### src/rtl/input_loader.sv
// Byte-stream loader: assembles the binary image and layer-one weights from an
// 8-bit valid-qualified stream while the top level sits in the load phase.
module input_loader #(
   parameter int unsigned PIX_BYTES = 98,
   parameter int unsigned WT_BYTES  = 9
) (
   input  logic                   clk,
   input  logic                   rst,
   input  logic [2:0]             state,
   input  logic [7:0]             data_in,
   input  logic                   data_valid,
   output logic                   data_ready,
   output logic [8*PIX_BYTES-1:0] pixels,
   output logic [8*WT_BYTES-1:0]  weights,
   output logic [7:0]             checksum,
   output logic                   load_done
);

   localparam int unsigned        CNT_W  = 7;
   localparam logic [2:0]         S_LOAD = 3'b001;
   localparam logic [CNT_W-1:0]   LAST   = CNT_W'(PIX_BYTES + WT_BYTES - 1);

   typedef enum logic [1:0] {
      IDLE,
      RECV,
      DONE
   } fsm_t;

   fsm_t             fsm;
   logic [CNT_W-1:0] cnt;

   // data_ready and load_done are kept as registered mirrors of RECV and DONE.
   always_ff @(posedge clk) begin
      if (rst) begin
         fsm        <= IDLE;
         cnt        <= '0;
         pixels     <= '0;
         weights    <= '0;
         checksum   <= '0;
         data_ready <= 1'b0;
         load_done  <= 1'b0;
      end else begin
         case (fsm)
            IDLE: begin
               if (state == S_LOAD) begin
                  fsm        <= RECV;
                  cnt        <= '0;
                  checksum   <= '0;
                  data_ready <= 1'b1;
               end
            end
            RECV: begin
               if (state != S_LOAD) begin
                  fsm        <= IDLE;
                  data_ready <= 1'b0;
               end else if (data_valid && data_ready) begin
                  // Byte index selects the destination lane, pixels first then weights.
                  for (int unsigned i = 0; i < PIX_BYTES; i++) begin
                     if (cnt == CNT_W'(i)) pixels[8*i +: 8] <= data_in;
                  end
                  for (int unsigned j = 0; j < WT_BYTES; j++) begin
                     if (cnt == CNT_W'(PIX_BYTES + j)) weights[8*j +: 8] <= data_in;
                  end
                  checksum <= checksum ^ data_in;
                  if (cnt == LAST) begin
                     fsm        <= DONE;
                     data_ready <= 1'b0;
                     load_done  <= 1'b1;
                  end else begin
                     cnt <= cnt + CNT_W'(1);
                  end
               end
            end
            DONE: begin
               if (state != S_LOAD) begin
                  fsm       <= IDLE;
                  load_done <= 1'b0;
               end
            end
            default: begin
               fsm        <= IDLE;
               data_ready <= 1'b0;
               load_done  <= 1'b0;
            end
         endcase
      end
   end

endmodule

### config.mk
export PLATFORM = asap7
export DESIGN_NAME = input_loader
export DESIGN_NICKNAME = d
export VERILOG_FILES = /design/src/rtl/input_loader.sv
export SDC_FILE = /design/constraint.sdc
export NUM_CORES = 2
export LEC_CHECK = 0
export ABC_AREA = 1
export BUFFER_PORTS_ARGS = -buffer_cell BUFx2_ASAP7_75t_R
export CAP_MARGIN = 20
export CORE_ASPECT_RATIO = 0.5
export CORE_MARGIN = 0.75
export CORE_UTILIZATION = 35
export CORNER = WC
export DETAILED_ROUTE_END_ITERATION = 12
export GPL_TIMING_DRIVEN = 0
export MAX_ROUTING_LAYER = M5
export PLACE_DENSITY = 0.66
export SLEW_MARGIN = 10
export SYNTH_ARGS = -nofsm -noshare
export SYNTH_HDL_FRONTEND = slang
export SYNTH_SLANG_ARGS = --single-unit
### constraint.sdc
# times in ps, capacitances in fF
create_clock -name clk -period 460 [get_ports clk]
set_input_delay 46 -clock clk [delete_from_list [all_inputs] [get_ports clk]]
set_output_delay 46 -clock clk [all_outputs]
set_load 2 [all_outputs]
==> impl_metrics.py <==
metrics = {
    "detailed_routing": {
        "drt_wl_total_mm": 22.4,
        "vias": 49300,
        "ant_nets": 0,
        "wl_per_cell_um": 3.49,
        "wl_m4_mm": 1.24,
        "m2_length_mm": 7.50,
        "vias_per_cell": 7.69,
        "dr_wl_m3_mm": 12.4,
        "drc": 0,
        "dr.pass1.iters": 4,
        "detail_route.iter0.violations": 739,
    },
    "placement": {
        "gp_congestion": 0.677,
        "dp_hpwl_mm": 17.4,
        "portBuffers": 870,
        "dpl_cell_area_um2": 727,
    },
    "worst_setup_path": {
        "endpoint_kind": "register",
        "worstSetupStartpointType": "register",
        "cp_common_cell": "NAND2x2",
        "crit_path_max_incr_delay_ps": 91,
        "cp_num_buf_inv": 3,
        "critPathMaxFanout": 10,
        "worst_path_max_delay_cell": "BUFx2",
        "critical_path.top_delay_family": "buffers and inverters",
        "path_cells": "INVx2 > NAND2x2 > NOR2x2 > BUFx6f > NAND2x2 > BUFx2 > OAI21x1 > AOI21x1",
        "timing.rr.start": "data_ready",
        "worst-endpoint-arrival_ps": 553,
        "worst_ep_required_time_ps": 554,
        "regToRegSetupSlack_ps": 2,
        "r2r.worst_path.cells": 8,
        "path_class": "register to register",
        "r2r-end": "pixels[671]",
    },
    "grt": {
        "grt_max_degree": 26,
        "grt_pass1_vias": 41500,
        "grt_pass1_wl_mm": 30.0,
        "grtUsagem4_pct": 2.36,
        "grt_overflow_total": 0,
        "track_usage_pct": 16.8,
        "grt_use_m2_pct": 24.9,
        "grt-busiest-layer": "M3",
        "grt_use_m3_pct": 30.6,
    },
    "timing": {
        "worst_pin_slew_ps": 176,
        "layout_min_cycle_time_ps": 458,
        "rsz0062_at_grt": "yes",
        "fmax_ghz": 2.18,
        "post-route-period-util_pct": 99.7,
        "slew_viol_final": 0,
        "finalSetupViolCount": 0,
        "final_hold_viol_count": 0,
        "relSlewSlack_pct": 45.1,
        "setup_tns_ps": 0,
        "skew_ps": 12.7,
    },
    "finish": {
        "drive_gt1_share_pct": 29.6,
        "fin_area_um2": 779,
        "register_area_um2": 255,
        "multiInputGateArea_um2": 328,
        "final_util_pct": 42.2,
        "num-fill-cells": 9175,
        "area_growth_pct": 19.2,
        "antennaDiodeCount": 0,
        "fin_nets": 6060,
    },
    "hold_path": {
        "hold_depth": 3,
        "min_to": "load_done",
        "hold_path.class": "input port to register",
        "hp-start": "rst",
    },
    "clock_network": {
        "cts_buffer_depth": 3,
        "cts_tree": "built",
        "htreeDepth": 2,
        "clock_latency_ps": 126,
        "postCtsHoldBufs": 0,
        "cts.sinks": 875,
        "cts_inserted_buffers": 46,
        "clk_pin_slew_ps": 26,
        "root_buffer": "BUFx16f",
    },
    "logic_synthesis": {
        "synth-seq-cells": 875,
        "synthTopCellsByCount": "900 x INVx1, 875 x DFFHQNx1, 858 x OAI21x1",
        "syn_area_per_cell_um2": 0.130,
        "synthTopCellsByArea": "DFFHQNx1 39%, OAI21x1 15%, AOI21x1 13%",
        "synthMostInstantiatedCell": "INVx1",
        "synth_cells": 5025,
        "seq_area_frac_synth_pct": 39.0,
        "yosys_warnings": 1,
        "yosysUniqueCellTypes": 27,
        "synth_top_area_cell": "DFFHQNx1",
        "syn_nets": 5039,
        "synth_ff_type": "DFFHQNx1",
        "synth_top_area_share_pct": 39.0,
        "synthesis.area_um2": 654,
        "async_flop_share_pct": 0,
    },
    "status": {
        "status": "finished clean",
    },
    "floorplan": {
        "dieArea_um2": 2010,
        "start_util_pct": 35.4,
        "core_area_um2": 1850,
        "io_pins": 880,
        "num_rows": 112,
        "chipWidth_um": 62.6,
        "die_y_um": 32.1,
    },
    "power": {
        "p_leak_nw": 10800,
        "power-per-cell-area_nw_per_um2": 4610,
        "vdd_drop_max_mv": 3.36,
    },
    "run": {
        "cap_viol_max_count": 0,
    },
}
==> report_power, final <==
part | switching, mW | internal [mW] | leakage [nW]
Clock | 0.666 | 0.941 | 562
Sequential | 0.000374 | 1.78 | 2190
Combinational | 0.162 | 0.0371 | 8050
Total | 0.829 | 2.75 | 10800
==> repair_timing <==
item,in CTS,in global routing
setup buffers,55,42
setup endpoints to repair,855,741
pin swaps,24,24
gates cloned,1,6
resized for setup,342,157
==> placed cells by master (no fill, tap or decap), drive strengths merged <==
cell / n
NOR2: 215
OAI21: 858
AOI21: 723
OA21: 4
NAND2: 368
DFFHQN: 875
INV: 915
XNOR2: 8
AND2: 157
NOR3: 10
AO21: 10
AND3: 14
CKINVDC: 3
BUF: 1503
AOI22: 1
NAND3: 404
OR3: 11
==> state kept, by name, indices dropped and copies added (netlist names) <==
register    cells
pixels        784
cnt             7
checksum        8
data_ready      1
weights        72
fsm             2
load_done       1
==> metrics by stage <==
step / setup slack (ps) / total power [mW] / hold slack (ps) / std cells
after floorplan: -1.70 / 1.99 / 75.6 / 5025
final: 1.57 / 3.59 / 13.1 / 6417
after detailed placement: -100 / 2.04 / 88.1 / 6233
after global placement: -108 / 2.04 / 88.8 / 6233
after CTS: -2.11 / 3.59 / 2.72 / 6369
after global routing: -4.64 / 3.65 / 8.51 / 6417
==> cell families after synthesis <==
group                     after synthesis  share of synthesized area, %
xor gates and xnor gates                8                         0.196
buffers and inverters                1367                          11.8
AOI/OAI and AO/OA                    1596                          28.4
and+or+nand+nor                      1179                          20.6
DFF                                   875                          39.0
==> per-layer routing <==
layer | vias up | part of all wire, %
M1 | 17800 | -
M2 | 27700 | 34
M3 | 2712 | 55
M4 | 1099 | 5.5
M5 | 0 | 5.8
M6 | 0 | 0
M7 | - | 0
==> how the worst max path moves through the flow <==
stage,endpoint,startpoint,cells after the start
global route,pixels[697],cnt[1],9
CTS,pixels[37],cnt[3],8
floorplan,pixels[176],cnt[3],8
finish,pixels[671],data_ready,8
detailed placement,pixels[504],cnt[0],7
global placement,pixels[504],cnt[0],7
==> final cells by class <==
| cell class | instances | area share (%) |
|---|---|---|
| repair buffers | 974 | 9.45 |
| flip-flops and latches | 875 | 32.8 |
| inverters | 907 | 5.15 |
| well taps | 338 | 1.27 |
| clock buffers | 70 | 3.12 |
| multi-input cells | 2783 | 42.1 |
| plain buffers | 459 | 5.96 |
| clock inverters | 11 | 0.234 |
==> worst register-to-register path, delay by kind of cell (launching register included) <==
| family | cells | stage delay (ps) |
|---|---|---|
| flops | 1 | 90 |
| simple gates | 3 | 112 |
| compound gates | 2 | 64 |
| buf+inv | 3 | 161 |
No activity file was read; power rests on OpenSTA's default activity.
